<file path="config.mk">
export PLATFORM = ihp-sg13g2
export DESIGN_NAME = axil_adder_master
export DESIGN_NICKNAME = d
export VERILOG_FILES = /design/src/rtl/axil_adder_master.sv
export SDC_FILE = /design/constraint.sdc
export NUM_CORES = 1
export LEC_CHECK = 0
export BUFFER_PORTS_ARGS = -buffer_cell sg13g2_buf_2
export CORE_MARGIN = 17
export CORE_UTILIZATION = 54
export DETAILED_ROUTE_END_ITERATION = 12
export PLACE_DENSITY = 0.88
export SETUP_SLACK_MARGIN = 0.4
export SYNTH_ARGS = -nofsm -noshare
export SYNTH_HDL_FRONTEND = slang
export SYNTH_SLANG_ARGS = --single-unit
</file>
<file path="constraint.sdc">
create_clock -name m1_axi_aclk -period 1.6 [get_ports m1_axi_aclk]
set_input_delay 0.24 -clock m1_axi_aclk [delete_from_list [all_inputs] [get_ports m1_axi_aclk]]
set_output_delay 0.24 -clock m1_axi_aclk [all_outputs]
set_load 0.01 [all_outputs]
</file>
<file path="src/rtl/axil_adder_master.sv">
// -----------------------------------------------------------------------------
// axil_adder_master
//
// AXI4-Lite master that drives an adder slave. Each accepted command writes
// operand A to ADDR_A, operand B to ADDR_B, reads the sum back from ADDR_RES
// and returns it on the res_* port. Only one transaction is in flight at a time.
//
// Ports
//   m1_axi_aclk, m1_axi_aresetn : clock (rising edge), async active-low reset
//   cmd_valid/cmd_ready, cmd_a/cmd_b : operand pair input handshake
//   res_valid/res_ready, res_data, res_err : result output handshake; res_err
//       is set when any write or read response in the transaction was not OKAY
//   m1_axi_aw* / m1_axi_w* / m1_axi_b* : write address, data and response
//   m1_axi_ar* / m1_axi_r*             : read address and data
//
// Every handshake and address/data output comes straight from a flop. The
// combinational process computes the next value of each output register, so
// outputs change only on a clock edge or on reset.
// -----------------------------------------------------------------------------
module axil_adder_master #(
  parameter int                    DATA_WIDTH = 32,
  parameter int                    ADDR_WIDTH = 8,
  parameter logic [ADDR_WIDTH-1:0] ADDR_A     = 8'h00,
  parameter logic [ADDR_WIDTH-1:0] ADDR_B     = 8'h04,
  parameter logic [ADDR_WIDTH-1:0] ADDR_RES   = 8'h18
) (
  input  logic                    m1_axi_aclk,
  input  logic                    m1_axi_aresetn,
  input  logic                    cmd_valid,
  output logic                    cmd_ready,
  input  logic [DATA_WIDTH-1:0]   cmd_a,
  input  logic [DATA_WIDTH-1:0]   cmd_b,
  output logic                    res_valid,
  input  logic                    res_ready,
  output logic [DATA_WIDTH-1:0]   res_data,
  output logic                    res_err,
  output logic [ADDR_WIDTH-1:0]   m1_axi_awaddr,
  output logic                    m1_axi_awvalid,
  input  logic                    m1_axi_awready,
  output logic [DATA_WIDTH-1:0]   m1_axi_wdata,
  output logic [DATA_WIDTH/8-1:0] m1_axi_wstrb,
  output logic                    m1_axi_wvalid,
  input  logic                    m1_axi_wready,
  input  logic [1:0]              m1_axi_bresp,
  input  logic                    m1_axi_bvalid,
  output logic                    m1_axi_bready,
  output logic [ADDR_WIDTH-1:0]   m1_axi_araddr,
  output logic                    m1_axi_arvalid,
  input  logic                    m1_axi_arready,
  input  logic [DATA_WIDTH-1:0]   m1_axi_rdata,
  input  logic [1:0]              m1_axi_rresp,
  input  logic                    m1_axi_rvalid,
  output logic                    m1_axi_rready
);

  typedef enum logic [2:0] {
    IDLE    = 3'd0,
    WR_A    = 3'd1,
    WR_B    = 3'd2,
    BRESP_A = 3'd3,
    BRESP_B = 3'd4,
    RD_ADDR = 3'd5,
    RD_DATA = 3'd6,
    DONE    = 3'd7
  } state_t;

  state_t                  state_r,     state_s;
  logic [DATA_WIDTH-1:0]   b_r,         b_s;
  logic                    cmd_ready_r, cmd_ready_s;
  logic                    awvalid_r,   awvalid_s;
  logic [ADDR_WIDTH-1:0]   awaddr_r,    awaddr_s;
  logic                    wvalid_r,    wvalid_s;
  logic [DATA_WIDTH-1:0]   wdata_r,     wdata_s;
  logic                    bready_r,    bready_s;
  logic                    arvalid_r,   arvalid_s;
  logic [ADDR_WIDTH-1:0]   araddr_r,    araddr_s;
  logic                    rready_r,    rready_s;
  logic                    res_valid_r, res_valid_s;
  logic [DATA_WIDTH-1:0]   res_data_r,  res_data_s;
  logic                    res_err_r,   res_err_s;

  // A channel is "done" once its valid is low (handshake already taken) or
  // its handshake completes this cycle; the write phase ends when both are.
  logic aw_done_s;
  logic w_done_s;
  logic bresp_bad_s;
  logic rresp_bad_s;

  // Handshake-completion and response-error decode.
  always_comb begin
    aw_done_s   = !awvalid_r || m1_axi_awready;
    w_done_s    = !wvalid_r  || m1_axi_wready;
    bresp_bad_s = (m1_axi_bresp != 2'b00);
    rresp_bad_s = (m1_axi_rresp != 2'b00);
  end

  // Next-state and next-output-register logic; every register holds by default.
  always_comb begin
    state_s     = state_r;
    b_s         = b_r;
    cmd_ready_s = cmd_ready_r;
    awvalid_s   = awvalid_r;
    awaddr_s    = awaddr_r;
    wvalid_s    = wvalid_r;
    wdata_s     = wdata_r;
    bready_s    = bready_r;
    arvalid_s   = arvalid_r;
    araddr_s    = araddr_r;
    rready_s    = rready_r;
    res_valid_s = res_valid_r;
    res_data_s  = res_data_r;
    res_err_s   = res_err_r;

    case (state_r)
      IDLE: begin
        if (cmd_valid && cmd_ready_r) begin
          // Operand A is latched directly into the write-data register.
          b_s         = cmd_b;
          res_err_s   = 1'b0;
          cmd_ready_s = 1'b0;
          awvalid_s   = 1'b1;
          wvalid_s    = 1'b1;
          awaddr_s    = ADDR_A;
          wdata_s     = cmd_a;
          state_s     = WR_A;
        end else begin
          // Also raises cmd_ready on the first edge after reset release.
          cmd_ready_s = 1'b1;
        end
      end

      WR_A, WR_B: begin
        if (awvalid_r && m1_axi_awready) begin
          awvalid_s = 1'b0;
        end else begin
          awvalid_s = awvalid_r;
        end
        if (wvalid_r && m1_axi_wready) begin
          wvalid_s = 1'b0;
        end else begin
          wvalid_s = wvalid_r;
        end
        if (aw_done_s && w_done_s) begin
          bready_s = 1'b1;
          state_s  = (state_r == WR_A) ? BRESP_A : BRESP_B;
        end else begin
          state_s  = state_r;
        end
      end

      BRESP_A: begin
        if (m1_axi_bvalid) begin
          bready_s  = 1'b0;
          res_err_s = res_err_r | bresp_bad_s;
          awvalid_s = 1'b1;
          wvalid_s  = 1'b1;
          awaddr_s  = ADDR_B;
          wdata_s   = b_r;
          state_s   = WR_B;
        end else begin
          state_s   = BRESP_A;
        end
      end

      BRESP_B: begin
        if (m1_axi_bvalid) begin
          bready_s  = 1'b0;
          res_err_s = res_err_r | bresp_bad_s;
          arvalid_s = 1'b1;
          araddr_s  = ADDR_RES;
          state_s   = RD_ADDR;
        end else begin
          state_s   = BRESP_B;
        end
      end

      RD_ADDR: begin
        if (m1_axi_arready) begin
          arvalid_s = 1'b0;
          rready_s  = 1'b1;
          state_s   = RD_DATA;
        end else begin
          state_s   = RD_ADDR;
        end
      end

      RD_DATA: begin
        if (m1_axi_rvalid) begin
          rready_s    = 1'b0;
          res_data_s  = m1_axi_rdata;
          res_err_s   = res_err_r | rresp_bad_s;
          res_valid_s = 1'b1;
          state_s     = DONE;
        end else begin
          state_s     = RD_DATA;
        end
      end

      DONE: begin
        if (res_ready) begin
          res_valid_s = 1'b0;
          cmd_ready_s = 1'b1;
          state_s     = IDLE;
        end else begin
          state_s     = DONE;
        end
      end

      default: begin
        state_s     = IDLE;
        cmd_ready_s = 1'b0;
        awvalid_s   = 1'b0;
        wvalid_s    = 1'b0;
        bready_s    = 1'b0;
        arvalid_s   = 1'b0;
        rready_s    = 1'b0;
        res_valid_s = 1'b0;
      end
    endcase
  end

  // State and output registers; reset aborts any transaction in flight.
  always_ff @(posedge m1_axi_aclk or negedge m1_axi_aresetn) begin
    if (!m1_axi_aresetn) begin
      state_r     <= IDLE;
      b_r         <= '0;
      cmd_ready_r <= 1'b0;
      awvalid_r   <= 1'b0;
      awaddr_r    <= '0;
      wvalid_r    <= 1'b0;
      wdata_r     <= '0;
      bready_r    <= 1'b0;
      arvalid_r   <= 1'b0;
      araddr_r    <= '0;
      rready_r    <= 1'b0;
      res_valid_r <= 1'b0;
      res_data_r  <= '0;
      res_err_r   <= 1'b0;
    end else begin
      state_r     <= state_s;
      b_r         <= b_s;
      cmd_ready_r <= cmd_ready_s;
      awvalid_r   <= awvalid_s;
      awaddr_r    <= awaddr_s;
      wvalid_r    <= wvalid_s;
      wdata_r     <= wdata_s;
      bready_r    <= bready_s;
      arvalid_r   <= arvalid_s;
      araddr_r    <= araddr_s;
      rready_r    <= rready_s;
      res_valid_r <= res_valid_s;
      res_data_r  <= res_data_s;
      res_err_r   <= res_err_s;
    end
  end

  assign cmd_ready      = cmd_ready_r;
  assign res_valid      = res_valid_r;
  assign res_data       = res_data_r;
  assign res_err        = res_err_r;
  assign m1_axi_awaddr  = awaddr_r;
  assign m1_axi_awvalid = awvalid_r;
  assign m1_axi_wdata   = wdata_r;
  assign m1_axi_wstrb   = {(DATA_WIDTH/8){1'b1}};
  assign m1_axi_wvalid  = wvalid_r;
  assign m1_axi_bready  = bready_r;
  assign m1_axi_araddr  = araddr_r;
  assign m1_axi_arvalid = arvalid_r;
  assign m1_axi_rready  = rready_r;

endmodule

</file>
<file path="ihp-sg13g2_excerpts/config.mk">
# From ihp-sg13g2/config.mk (excerpt)
# The design's config.mk overrides what is set with ?=.
export DONT_USE_CELLS += \
sg13g2_lgcp_1 \
sg13g2_sighold \
sg13g2_slgcp_1 \
sg13g2_dfrbp_2
export CORE_MARGIN ?= 17.5
export PLACE_DENSITY ?= 0.65
export MIN_ROUTING_LAYER    ?= Metal2
export MAX_ROUTING_LAYER    ?= Metal5
</file>
<file path="ihp-sg13g2_excerpts/tech.lef">
# From ihp-sg13g2/lef/sg13g2_tech.lef (excerpt)
LAYER Metal1
  TYPE ROUTING ;
  DIRECTION HORIZONTAL ;
  PITCH 0.42 ;
  WIDTH 0.16 ;
END Metal1
LAYER Metal2
  TYPE ROUTING ;
  DIRECTION VERTICAL ;
  PITCH 0.48 ;
  WIDTH 0.20 ;
END Metal2
LAYER Metal3
  TYPE ROUTING ;
  DIRECTION HORIZONTAL ;
  PITCH 0.42 ;
  WIDTH 0.20 ;
END Metal3
LAYER Metal4
  TYPE ROUTING ;
  DIRECTION VERTICAL ;
  PITCH 0.48 ;
  WIDTH 0.20 ;
END Metal4
LAYER Metal5
  TYPE ROUTING ;
  DIRECTION HORIZONTAL ;
  PITCH 0.42 ;
  WIDTH 0.20 ;
END Metal5
# From ihp-sg13g2/lef/sg13g2_stdcell.lef (excerpt)
SITE CoreSite
  CLASS CORE ;
  SIZE 0.48 BY 3.78 ;
END CoreSite
</file>
<file path="ihp-sg13g2_excerpts/setRC.tcl">
# From ihp-sg13g2/setRC.tcl (excerpt)
# Resistance in kohm and capacitance in pF, per um of wire. Final timing uses extracted values instead.
set_layer_rc -layer Metal2 -resistance 2.53519E-03 -capacitance 1.69121E-04
set_layer_rc -layer Metal3 -resistance 1.54329E-03 -capacitance 1.82832E-04
set_layer_rc -layer Metal4 -resistance 6.31424E-04 -capacitance 1.66454E-04
set_layer_rc -layer Metal5 -resistance 6.84051E-04 -capacitance 8.57431E-05
set_wire_rc -signal -resistance 2.07259E-03 -capacitance 1.73072E-04
set_wire_rc -clock -resistance 2.48603E-03 -capacitance 1.44812E-04
</file>
<file path="ihp-sg13g2_excerpts/cells.lib">
/* Parts of the Liberty data used for synthesis and timing (excerpt, values as in the source).
   Cells: for some kinds of gate, the type with the most total area after synthesis of run 1. It
   also covers part of the worst setup path after synthesis of run 1. Delay tables are given for
   some arcs of that path. Of an arc's conditions, only those that set its delay on the path are
   kept. Other cells, attributes and tables are omitted. */
/* ihp-sg13g2/lib/sg13g2_stdcell_typ_1p20V_25C.lib */
library (sg13g2_stdcell_typ_1p20V_25C) {
  delay_model : table_lookup;
  capacitive_load_unit (1,pf);
  leakage_power_unit : "1pW";
  time_unit : "1ns";
  voltage_unit : "1V";
  nom_temperature : 25;
  nom_voltage : 1.2;
  operating_conditions (sg13g2_stdcell_typ_1p20V_25C) {
    process : 1;
    temperature : 25;
    voltage : 1.2;
  }
  lu_table_template (TIMING_DELAY_7x7ds1) {
    variable_1 : input_net_transition;
    variable_2 : total_output_net_capacitance;
  }
  cell (sg13g2_buf_1) {
    area : 7.2576;
    cell_leakage_power : 110.317;
    pin (X) {
      direction : "output";
      function : "A";
      max_capacitance : 0.3;
    }
    pin (A) {
      direction : "input";
      capacitance : 0.00226339;
    }
  }
  cell (sg13g2_buf_8) {
    area : 23.5872;
    pin (X) {
      direction : "output";
      function : "A";
      max_capacitance : 2.4;
      timing () {
        related_pin : "A";
        timing_sense : positive_unate;
        timing_type : combinational;
        cell_rise (TIMING_DELAY_7x7ds1) {
          index_1 ("0.0186, 0.0966, 0.174, 0.3294, 0.6408, 1.263, 2.5074");
          index_2 ("0.001, 0.1872, 0.312, 0.5184, 0.864, 1.44, 2.4");
          values ( \
            "0.0558704, 0.128711, 0.172578, 0.244419, 0.365035, 0.565099, 0.898737", \
            "0.0936785, 0.167695, 0.211413, 0.283443, 0.403843, 0.604508, 0.938082", \
            "0.118276, 0.194256, 0.23788, 0.309986, 0.430223, 0.630608, 0.964049", \
            "0.153844, 0.234287, 0.277558, 0.348997, 0.468887, 0.668695, 1.00243", \
            "0.202884, 0.292883, 0.335451, 0.406911, 0.526009, 0.725633, 1.05896", \
            "0.269509, 0.377137, 0.419155, 0.489546, 0.608051, 0.806617, 1.13888", \
            "0.359444, 0.487487, 0.536873, 0.606497, 0.725066, 0.923544, 1.25452" \
          );
        }
      }
    }
    pin (A) {
      direction : "input";
      capacitance : 0.00856578;
    }
  }
  cell (sg13g2_dfrbpq_1) {
    area : 48.9888;
    cell_leakage_power : 510.516;
    pin (Q) {
      direction : "output";
      function : "IQ";
      max_capacitance : 0.3;
      timing () {
        related_pin : "CLK";
        timing_sense : non_unate;
        timing_type : rising_edge;
        cell_fall (TIMING_DELAY_7x7ds1) {
          index_1 ("0.0186, 0.0966, 0.174, 0.3294, 0.6408, 1.263, 2.5074");
          index_2 ("0.001, 0.0234, 0.039, 0.0648, 0.108, 0.18, 0.3");
          values ( \
            "0.154285, 0.209118, 0.243731, 0.300859, 0.396453, 0.555453, 0.820278", \
            "0.191894, 0.246853, 0.281603, 0.338701, 0.434144, 0.593605, 0.857955", \
            "0.217177, 0.272107, 0.306819, 0.363899, 0.459339, 0.618299, 0.883161", \
            "0.253708, 0.308658, 0.343414, 0.400468, 0.495945, 0.654813, 0.919667", \
            "0.304544, 0.359502, 0.394272, 0.451322, 0.546755, 0.705678, 0.97054", \
            "0.373717, 0.428682, 0.463415, 0.520528, 0.615938, 0.774976, 1.03977", \
            "0.460282, 0.51517, 0.549932, 0.607023, 0.702482, 0.861511, 1.12629" \
          );
        }
      }
    }
    pin (CLK) {
      direction : "input";
      capacitance : 0.00276968;
    }
    pin (D) {
      direction : "input";
      capacitance : 0.00141962;
    }
    pin (RESET_B) {
      direction : "input";
      capacitance : 0.00508666;
    }
    ff (IQ,IQN) {
      clear : "RESET_B'";
      clocked_on : "CLK";
      next_state : "D";
    }
  }
  cell (sg13g2_mux2_1) {
    area : 18.144;
    cell_leakage_power : 246.339;
    pin (X) {
      direction : "output";
      function : "(!S*A0)+(S*A1)";
      max_capacitance : 0.3;
      timing () {
        related_pin : "S";
        timing_sense : negative_unate;
        timing_type : combinational;
        when : "(A0 * !A1)";
        cell_fall (TIMING_DELAY_7x7ds1) {
          index_1 ("0.0186, 0.0966, 0.174, 0.3294, 0.6408, 1.263, 2.5074");
          index_2 ("0.001, 0.0234, 0.039, 0.0648, 0.108, 0.18, 0.3");
          values ( \
            "0.138607, 0.204684, 0.240811, 0.299048, 0.395457, 0.555442, 0.821987", \
            "0.171992, 0.237997, 0.274246, 0.332492, 0.428918, 0.58914, 0.855724", \
            "0.193266, 0.259153, 0.295551, 0.353757, 0.450214, 0.610351, 0.876965", \
            "0.223782, 0.289763, 0.326061, 0.384371, 0.480781, 0.640974, 0.90745", \
            "0.268417, 0.334422, 0.370815, 0.429111, 0.525507, 0.685743, 0.952196", \
            "0.330238, 0.396961, 0.433315, 0.491585, 0.588106, 0.748273, 1.01484", \
            "0.412935, 0.481315, 0.517845, 0.576458, 0.672935, 0.833431, 1.0999" \
          );
        }
      }
    }
    pin (A0) {
      direction : "input";
      capacitance : 0.00278055;
    }
    pin (A1) {
      direction : "input";
      capacitance : 0.00288461;
    }
    pin (S) {
      direction : "input";
      capacitance : 0.00505031;
    }
  }
  cell (sg13g2_o21ai_1) {
    area : 9.072;
    cell_leakage_power : 126.64;
    pin (Y) {
      direction : "output";
      function : "!((A1+A2)*B1)";
      max_capacitance : 0.3;
    }
    pin (A1) {
      direction : "input";
      capacitance : 0.00337155;
    }
    pin (A2) {
      direction : "input";
      capacitance : 0.0033406;
    }
    pin (B1) {
      direction : "input";
      capacitance : 0.00320963;
    }
  }
}
</file>
The excerpt's cells in the synthesized netlist of run 1

Instances and area:

| cell type        | number | area (um^2) |
|---|---|---|
| dfrbpq_1         | 109    | 5339.8 |
| mux2_1           | 126    | 2286.1 |
| buf_1            | 20     | 145.2 |
| o21ai_1          | 14     | 127.0 |
| buf_8            | 3      | 70.8 |
| other types (23) | 77     | 810.9 |
| total            | 349    | 8779.8 |

Slew, load and delay along the worst setup path after synthesis of run 1

OpenSTA, ideal clock, no wires.

Path type: flip-flop to flip-flop
Clock arrival at the launching flip-flop: 0.0000 ns

Arcs:

| cell type | pins     | edge in and out | input slew (ns) | output load (pF) | cell delay (ns) | output arrival (ns) |
|---|---|---|---|---|---|---|
| dfrbpq_1  | CLK -> Q | rise -> fall    | 0.0000          | 0.0221           | 0.1969          | 0.1969 |
| buf_16    | A -> X   | fall -> fall    | 0.0750          | 0.0299           | 0.0951          | 0.2920 |
| nand2b_2  | A_N -> Y | fall -> fall    | 0.0235          | 0.0117           | 0.1108          | 0.4029 |
| nor3_2    | C -> Y   | fall -> rise    | 0.0501          | 0.0414           | 0.2406          | 0.6435 |
| buf_8     | A -> X   | rise -> rise    | 0.2895          | 0.0510           | 0.1660          | 0.8094 |
| mux2_1    | S -> X   | rise -> fall    | 0.0495          | 0.0014           | 0.1531          | 0.9626 |

Arrival time: 0.9626 ns
Data required time: 1.4782 ns
Setup slack: 0.5156 ns

==> results.txt, run 1 <==
The residual DRC count is 0, and the count of boundary I/O pins is 201. Counting instances, the worst hold path has a depth of 2. Post-synthesis simple-gate area fraction: 0.0364. The die covers 0.0261 sq mm.

The global-route wire length before repair came out at 28.2 mm. For the max capacitance violation total, the log shows 0. Yosys attributes the largest share of cell area to sg13g2_dfrbpq_1, sg13g2_mux2_1, sg13g2_buf_1. The static leakage is 387 nW, and the count of fill cells added during filler insertion is 663. Remaining max-slew budget at the tightest pin: 0.904. The final critical path time including I/O delays and setup is 1.16 ns, and the number of setup violations in the final report is 0. The clock reaches the later pin of the worst-skew pair after 0.33 ns. The tools report the number of max-slew violations in the final report as 0. For the critical path required time, the log shows 1.81 ns. After routing, the total negative slack on setup checks comes to 0 ns. In this run the worst hold path is classified as input pin to flip-flop. On the worst path, the slowest cell contributes a delay of 0.23 ns.

After floorplanning, the core was divided into 33 placement rows. In this run, distinct cell masters in the synthesized netlist total 28. Max-fanout violation count: 1. The cell with the most instances after synthesis is sg13g2_mux2_1. The number of CTS-inserted buffers came out at 17. The starting density of the core is 0.553.

The synthesized-area fraction occupied by xor and xnor cells works out to 0. After floorplanning, the core was sized to cover 0.0159 sq mm. For the number of global-route vias before repair, the log shows 3854. The tools report the all-layer global routing usage as 0.0967. The run gives 0.608 as the sequential element share of the synthesized area.

The worst-case clock skew was 0.00295 ns. H-tree depth: 4. The transition time of the tightest slew-check pin was 0.241 ns; the upper clock frequency limit was 0.862 GHz.

The critical path is of the flip-flop to flip-flop type. The tools report the sink count of the clock tree as 109. In this run the remaining antenna-violating nets after routing total 0. The tree is rooted in a sg13g2_buf_4.

The warning count from the yosys run came out at 1. Setup repair after global routing left no endpoint under its margin. Slowest cell on the critical path: sg13g2_dfrbpq_2. The count of input and output buffers was 183. The final weighted congestion in routability-driven placement came out at 0.572. Detailed placement finished with a half-perimeter wire length of 15.1 mm.

After clock tree synthesis, the flow added hold-fix buffers numbering 0. The final layout contains 697 nets. After global routing the overflow that remains totals 0. The antenna diode count was 0; the detailed-routing iteration count for the pre-antenna-repair pass was 4. A synthesized cell averages 25.2 sq um. From bottom edge to top edge, the die measures 162 um. In this run, synthesis produced a sequential element count of 109. The total number of vias is 3411, and the peak fanout along the critical path is 7. STA classifies the critical path startpoint as a flip-flop. The flow inserted 0 tap cells. The number of antenna violations at the first check in global routing was 0; the maximum count of clock buffers along a single path was 2. The ratio of total power to cell area came out at 920 mW/mm^2. The logs give 0 for the count of final hold-check violations and 18.9 mm for the total wirelength of the detailed-routed design. In this run the horizontal extent of the chip is 162 um. IR analysis of the VDD net gives a maximum drop of 8.91 mV. The clock transition at the registers of the reported paths came out at 0.04 ns. By area, the combinational part of the netlist is dominated by multiplexers. After synthesis the cells add up to 0.00878 sq mm. Cell accounting for the most synthesized area: sg13g2_dfrbpq_1. The area fraction in compound gates after synthesis came out at 0.0403.

For this run, the leading register cell type out of synthesis is sg13g2_dfrbpq_1. For the worst setup path, the data arrival time is 1.37 ns. The critical path goes through and2_2, and2_2, buf_1, buf_2, mux2_1, mux2_1.

The footprint of the flip-flops and latches was 0.00535 sq mm. TritonCTS built the clock tree. Using the TritonRoute via totals, the vias-per-cell ratio works out to 5.79. The mux contribution to synthesized area was 0.267; the share of cells above drive strength 1 was 0.411.

Entering global routing, the biggest net connects 17 pins. The multi-input combinational cells in the finished layout cover a total of 0.00303 sq mm. The synthesized netlist cell count was 349. The commonest cells after synthesis are sg13g2_mux2_1, sg13g2_dfrbpq_1, sg13g2_buf_1.

The capturing element type of the critical path was a flip-flop. For the worst flop-to-flop path, the logic depth is 6. The run finished, with violations left. The checks that failed: fanout limit.

The detail-routed net length per standard cell was 32.1 um; the post-synthesis to final-layout area growth was 27.6%. The number of design-rule violations left by the first detailed-router iteration was 200; the part of the cycle the worst path needs was 0.725. The tools report the final standard cell utilization of the core as 0.706.

The proportion of netlist area held by the largest area contributor came out at 0.608.
[power breakdown]
| group | total [mW] | switching [mW] | internal, mW |
|---|---|---|---|
| Sequential | 6.03 | 0.502 | 5.53 |
| Clock | 1.41 | 0.645 | 0.760 |
| Combinational | 2.87 | 1.19 | 1.68 |
| Total | 10.3 | 2.34 | 7.96 |
[cells by family after synthesis]
group,after synthesis
multiplexers,129
flip-flops,109
buffers and inverters,40
AND/OR/NAND/NOR,35
AO/OA/AOI/OAI,34
other,2
[what timing repair did]
item	4_1_cts	5_1_grt
pin swaps	2	1
gates resized for setup	25	11
setup buffers	6	5
hold endpoints to repair	0	0
setup endpoints to repair	63	57
[path summary, 6_finish.rpt]
path / startpoint / endpoint / slack, ns
setup reg to reg: state_r[1] / m1_axi_wdata[12] / 0.44
hold reg to reg: m1_axi_araddr[3] / m1_axi_araddr[3] / 0.30
setup / recovery: state_r[1] / m1_axi_wdata[12] / 0.44
hold / removal: m1_axi_rdata[19] / res_data[19] / 0.1
max in group asynchronous: m1_axi_aresetn / res_data[4] / 0.92
min in group asynchronous: m1_axi_aresetn / res_data[25] / 0.16
[sequential cells by signal (all words and copies together) (netlist names)]
register,cells
state_r,3
res_err,1
m1_axi_araddr,1
b_r,32
m1_axi_wdata,32
m1_axi_wvalid,1
res_data,32
cmd_ready,1
m1_axi_awvalid,1
m1_axi_bready,1
m1_axi_rready,1
res_valid,1
m1_axi_awaddr,1
m1_axi_arvalid,1
[worst max-delay path: cells and delay by family (launching register included)]
kind | cells | cell delay, ns
AND/OR/NAND/NOR | 2 | 0.29
multiplexers | 2 | 0.29
flip-flops | 1 | 0.23
buffers and inverters | 2 | 0.23
[cell usage in the layout, fill, tap and decap left out, types with 4 or more instances in the layout]
cell	synthesis	layout
sg13g2_a21o_1	5	5
sg13g2_a21oi_1	8	8
sg13g2_a221oi_1	4	4
sg13g2_buf_1	20	31
sg13g2_buf_2	8	194
sg13g2_buf_4	3	9
sg13g2_buf_8	3	23
sg13g2_dfrbpq_1	109	106
sg13g2_inv_1	4	7
sg13g2_mux2_1	126	126
sg13g2_nand2_1	6	6
sg13g2_nand2b_1	5	5
sg13g2_nor2_1	6	4
sg13g2_nor2b_1	4	4
sg13g2_o21ai_1	14	14
sg13g2_tiehi	1	4
sg13g2_tielo	1	13
[final cells by class]
| class | count | share of cell area |
|---|---|---|
| repair buffers | 240 | 0.202 |
| flip-flops and latches | 109 | 0.477 |
| multi-input cells | 198 | 0.270 |
| clock inverters | 3 | 0.00146 |
| clock buffers | 17 | 0.0350 |
| inverters | 5 | 0.00259 |
| tie cells | 17 | 0.0110 |
[metrics by stage]
stage                     hold WS (ns)  setup WS, ns  power, mW  cells  area, sq um
final                           0.0968         0.440       10.3    589        11200
after global routing            0.0678         0.399       10.8    589        11200
after CTS                       0.0829         0.409       10.3    584        11100
after detailed placement         0.291         0.178       8.78    558        10600
after global placement           0.285         0.245       8.64    558        10600
after floorplan                  0.297         0.516       7.61    364         8890
[routing by layer]
layer   vias up  GRT usage  wire length, um
Metal3       55      0.162             8960
Metal2     1586      0.233             9690
Metal5        -          0                0
Metal1     1770          -                -
Metal4        0          0              249
Power figures use the tool's default switching activity.
==> run 2, diff against run 1 <==
- CORE_UTILIZATION: 54 -> 45
- PLACE_DENSITY: 0.88 -> 0.78
- clock period: 1.6 -> 0.9 ns (I/O delays scaled with it)
==> results.txt, run 2 (synthesis results as in run 1) <==
The maximum count of clock buffers along a single path is 2 (unchanged), and the H-tree depth is 4 (unchanged). Compared with the post-synthesis result, the final layout area differs by 53.4%. The worst setup path is of the flip-flop to flip-flop kind.

The sink count of the clock tree was 109 (unchanged). The final antenna-violating net count was 0 (unchanged); the worst-case clock skew was 0.00518 ns (+0.00223 ns). The number of max-slew violations in the final report came out at 0 (unchanged).

For this design, the slowest cell found on the critical path is sg13g2_dfrbpq_2. Detailed-route vias per instance: 5.42 (-6.5%). The min-delay analysis places its worst path in the category input pin to flip-flop.

The number of buffers inserted by hold repair at cts was 0 (unchanged). The transition time of the tightest slew-check pin was 0.233 ns (-0.00801 ns). The tools report the remaining max-slew budget at the tightest pin as 0.907 (+0.00319).

The logs give 104 (+104) for the number of setup violations in the final report and -0.139 ns (-0.579 ns) for the post-route worst setup slack. Upper clock frequency limit: 0.963 GHz (+12%). The placeable core region came out at 0.0189 sq mm (+19%). The tools report the CTS root buffer as sg13g2_buf_8.

For the max capacitance violation total, the log shows 0 (unchanged). TritonCTS built the clock tree. For the global-route wire length before repair, the log shows 30.8 mm (+9.2%). The count of boundary I/O pins was 201 (unchanged).

The stage delay of the slowest cell on the critical path works out to 0.20 ns (-0.03 ns). For the number of global-route vias before repair, the log shows 4153 (+7.8%). Setup repair after global routing could not meet its margin everywhere. The critical path required time is 1.07 ns (-0.74 ns). The logs give 17.0 mV (+91%) for the largest vdd supply drop and 165 (-18%) for the number of design-rule violations left by the first detailed-router iteration. The count of fill cells added during filler insertion is 771 (+16%), and the number of buffers and inverters on the critical path is 2 (unchanged).

The final weighted congestion in routability-driven placement is 0.564 (-1.4%). Traced cell by cell, the critical path runs through and2_2, and2_1, buf_8, buf_8, mux2_1, mux2_1. The count of input and output buffers came out at 183 (unchanged). For the number of tap cells added at floorplan, the log shows 0 (unchanged). The floorplan die width was 174 um (+7.5%); the share of cells above drive strength 1 was 0.437 (+0.0260). The part of the cycle the worst path needs was 1.15 (+0.429).

For the residual DRC count, the log shows 0 (unchanged). The flow ran to the end, but the final reports show violations. STA classifies the critical path endpoint as a flip-flop.

The final critical path time including I/O delays and setup is 1.04 ns (-0.121 ns). The ratio of total power to cell area came out at 1670 mW/mm^2 (+82%). The number of nets in the finished design is 801 (+15%). For the total number of vias, the log shows 3819 (+12%). For the all-layer global routing usage, the log shows 0.0911 (-0.00563). The layer flagged by global routing as most heavily used is Metal2. The Metal3 usage was 0.129 (-0.0332); the floorplan die height was 174 um (+7.5%).

The largest net degree at the start of global routing came out at 17 (unchanged). The logs give -0.110 ns (-0.289 ns) for the setup slack after placement and -7.47 ns (-7.47 ns) for the total negative setup slack. The logs give 4 (unchanged) for the detailed-routing iteration count for the pre-antenna-repair pass and 0.29 ns (-0.04 ns) for the source-to-sink clock delay at the later pin of the worst-skew pair. Critical path arrival: 1.21 ns (-0.16 ns). The number of antenna violations at the first check in global routing was 0 (unchanged); the Metal2 usage was 0.250 (+0.0173). The count of final hold-check violations was 0 (unchanged).

The run gives 0.0302 sq mm (+16%) as the die area. The detail-routed net length per standard cell is 29.7 um (-7.3%). The tools report the starting density of the core as 0.464 (-0.0898). Total congestion overflow: 0 (unchanged).

The leading cell type in the layout, fill and taps excluded was sg13g2_buf_2. The cell family contributing the most delay on the critical path is multiplexers. The top cell types in the final layout, fill and taps aside, are sg13g2_buf_2, sg13g2_mux2_1, sg13g2_buf_1. The logs give 15.6 mm (+3.1%) for the detailed placer's ending HPWL and 17 (unchanged) for the number of CTS-inserted buffers.

The clock transition at the registers of the reported paths works out to 0.03 ns (about the same). For the Metal4 demand-to-capacity share in global routing, the log shows 0.00105 (+0.00105). The max-fanout violation count is 1 (unchanged). The final reports fail on fanout limit, setup timing. The worst setup path is launched from a flip-flop. The total wirelength of the detailed-routed design came out at 21.0 mm (+11%). The tools report the static leakage as 491 nW (+27%).

The row count is 36 (+9.1%), and the antenna diode count is 0 (unchanged). The peak fanout along the critical path came out at 8 (+1).
run 2: changes by cell type in the layout (fill, tap and decap cells not counted):
cell             previous run  this run
sg13g2_buf_1               31       115
sg13g2_buf_8               23        58
sg13g2_dfrbpq_1           106        76
sg13g2_dfrbpq_2             3        33
sg13g2_buf_2              194       170
sg13g2_buf_16               0        22
sg13g2_nor2b_1              4         2
sg13g2_nor2b_2              0         2
sg13g2_a21oi_1              8         7
sg13g2_a21oi_2              0         1
sg13g2_buf_4                9         8
sg13g2_inv_1                7         6
sg13g2_inv_2                1         2
run 2: per-layer routing:
metal,wire length [um],vias to the layer above
Metal5,0,-
Metal4,454,0
Metal1,-,1995
Metal2,12300,1754
Metal3,8170,70
run 2: through the flow:
stage	util	total power, mW	area [sq um]	hold WS (ns)	instances
after CTS	0.691	21.8	13100	0.00999	687
after floorplan	-	13.8	9130	0.231	364
after global placement	0.597	16.0	11300	0.287	590
final	0.711	22.6	13500	0.0280	705
after global routing	0.711	23.5	13500	0.00163	705
after detailed placement	0.597	16.2	11300	0.290	590
run 2: final timing paths:
kind	from	end	slack [ns]	depth (start not counted)
max reg2reg	state_r[1]	m1_axi_wdata[24]	-0.14	6
min reg2reg	b_r[22]	b_r[22]	0.32	1
max	state_r[1]	m1_axi_wdata[24]	-0.14	6
min	m1_axi_rdata[13]	res_data[13]	0.03	2
max in group asynchronous	m1_axi_aresetn	res_data[7]	0.48	3
min in group asynchronous	m1_axi_aresetn	m1_axi_wdata[13]	0.11	1
run 2: what timing repair did:
item                       CTS  global route
setup endpoints to repair  184           184
setup buffers               65            18
pin swaps                    9             3
resized for setup           55            33
run 2: area by class of cell:
cell class	count	area [sq um]	share of cell area
Sequential cell	109	5400	0.401
Timing Repair Buffer	344	4020	0.299
Multi-Input combinational cell	198	3040	0.226
Clock buffer	29	836	0.0621
Tie cell	17	123	0.00916
Inverter	5	30.8	0.00229
Clock inverter	3	16.3	0.00121
run 2: report_power, final:
group	internal [mW]	total, mW	switching, mW
Sequential	9.96	10.9	0.919
Combinational	4.86	7.46	2.60
Clock	2.82	4.22	1.40
Total	17.6	22.6	4.92
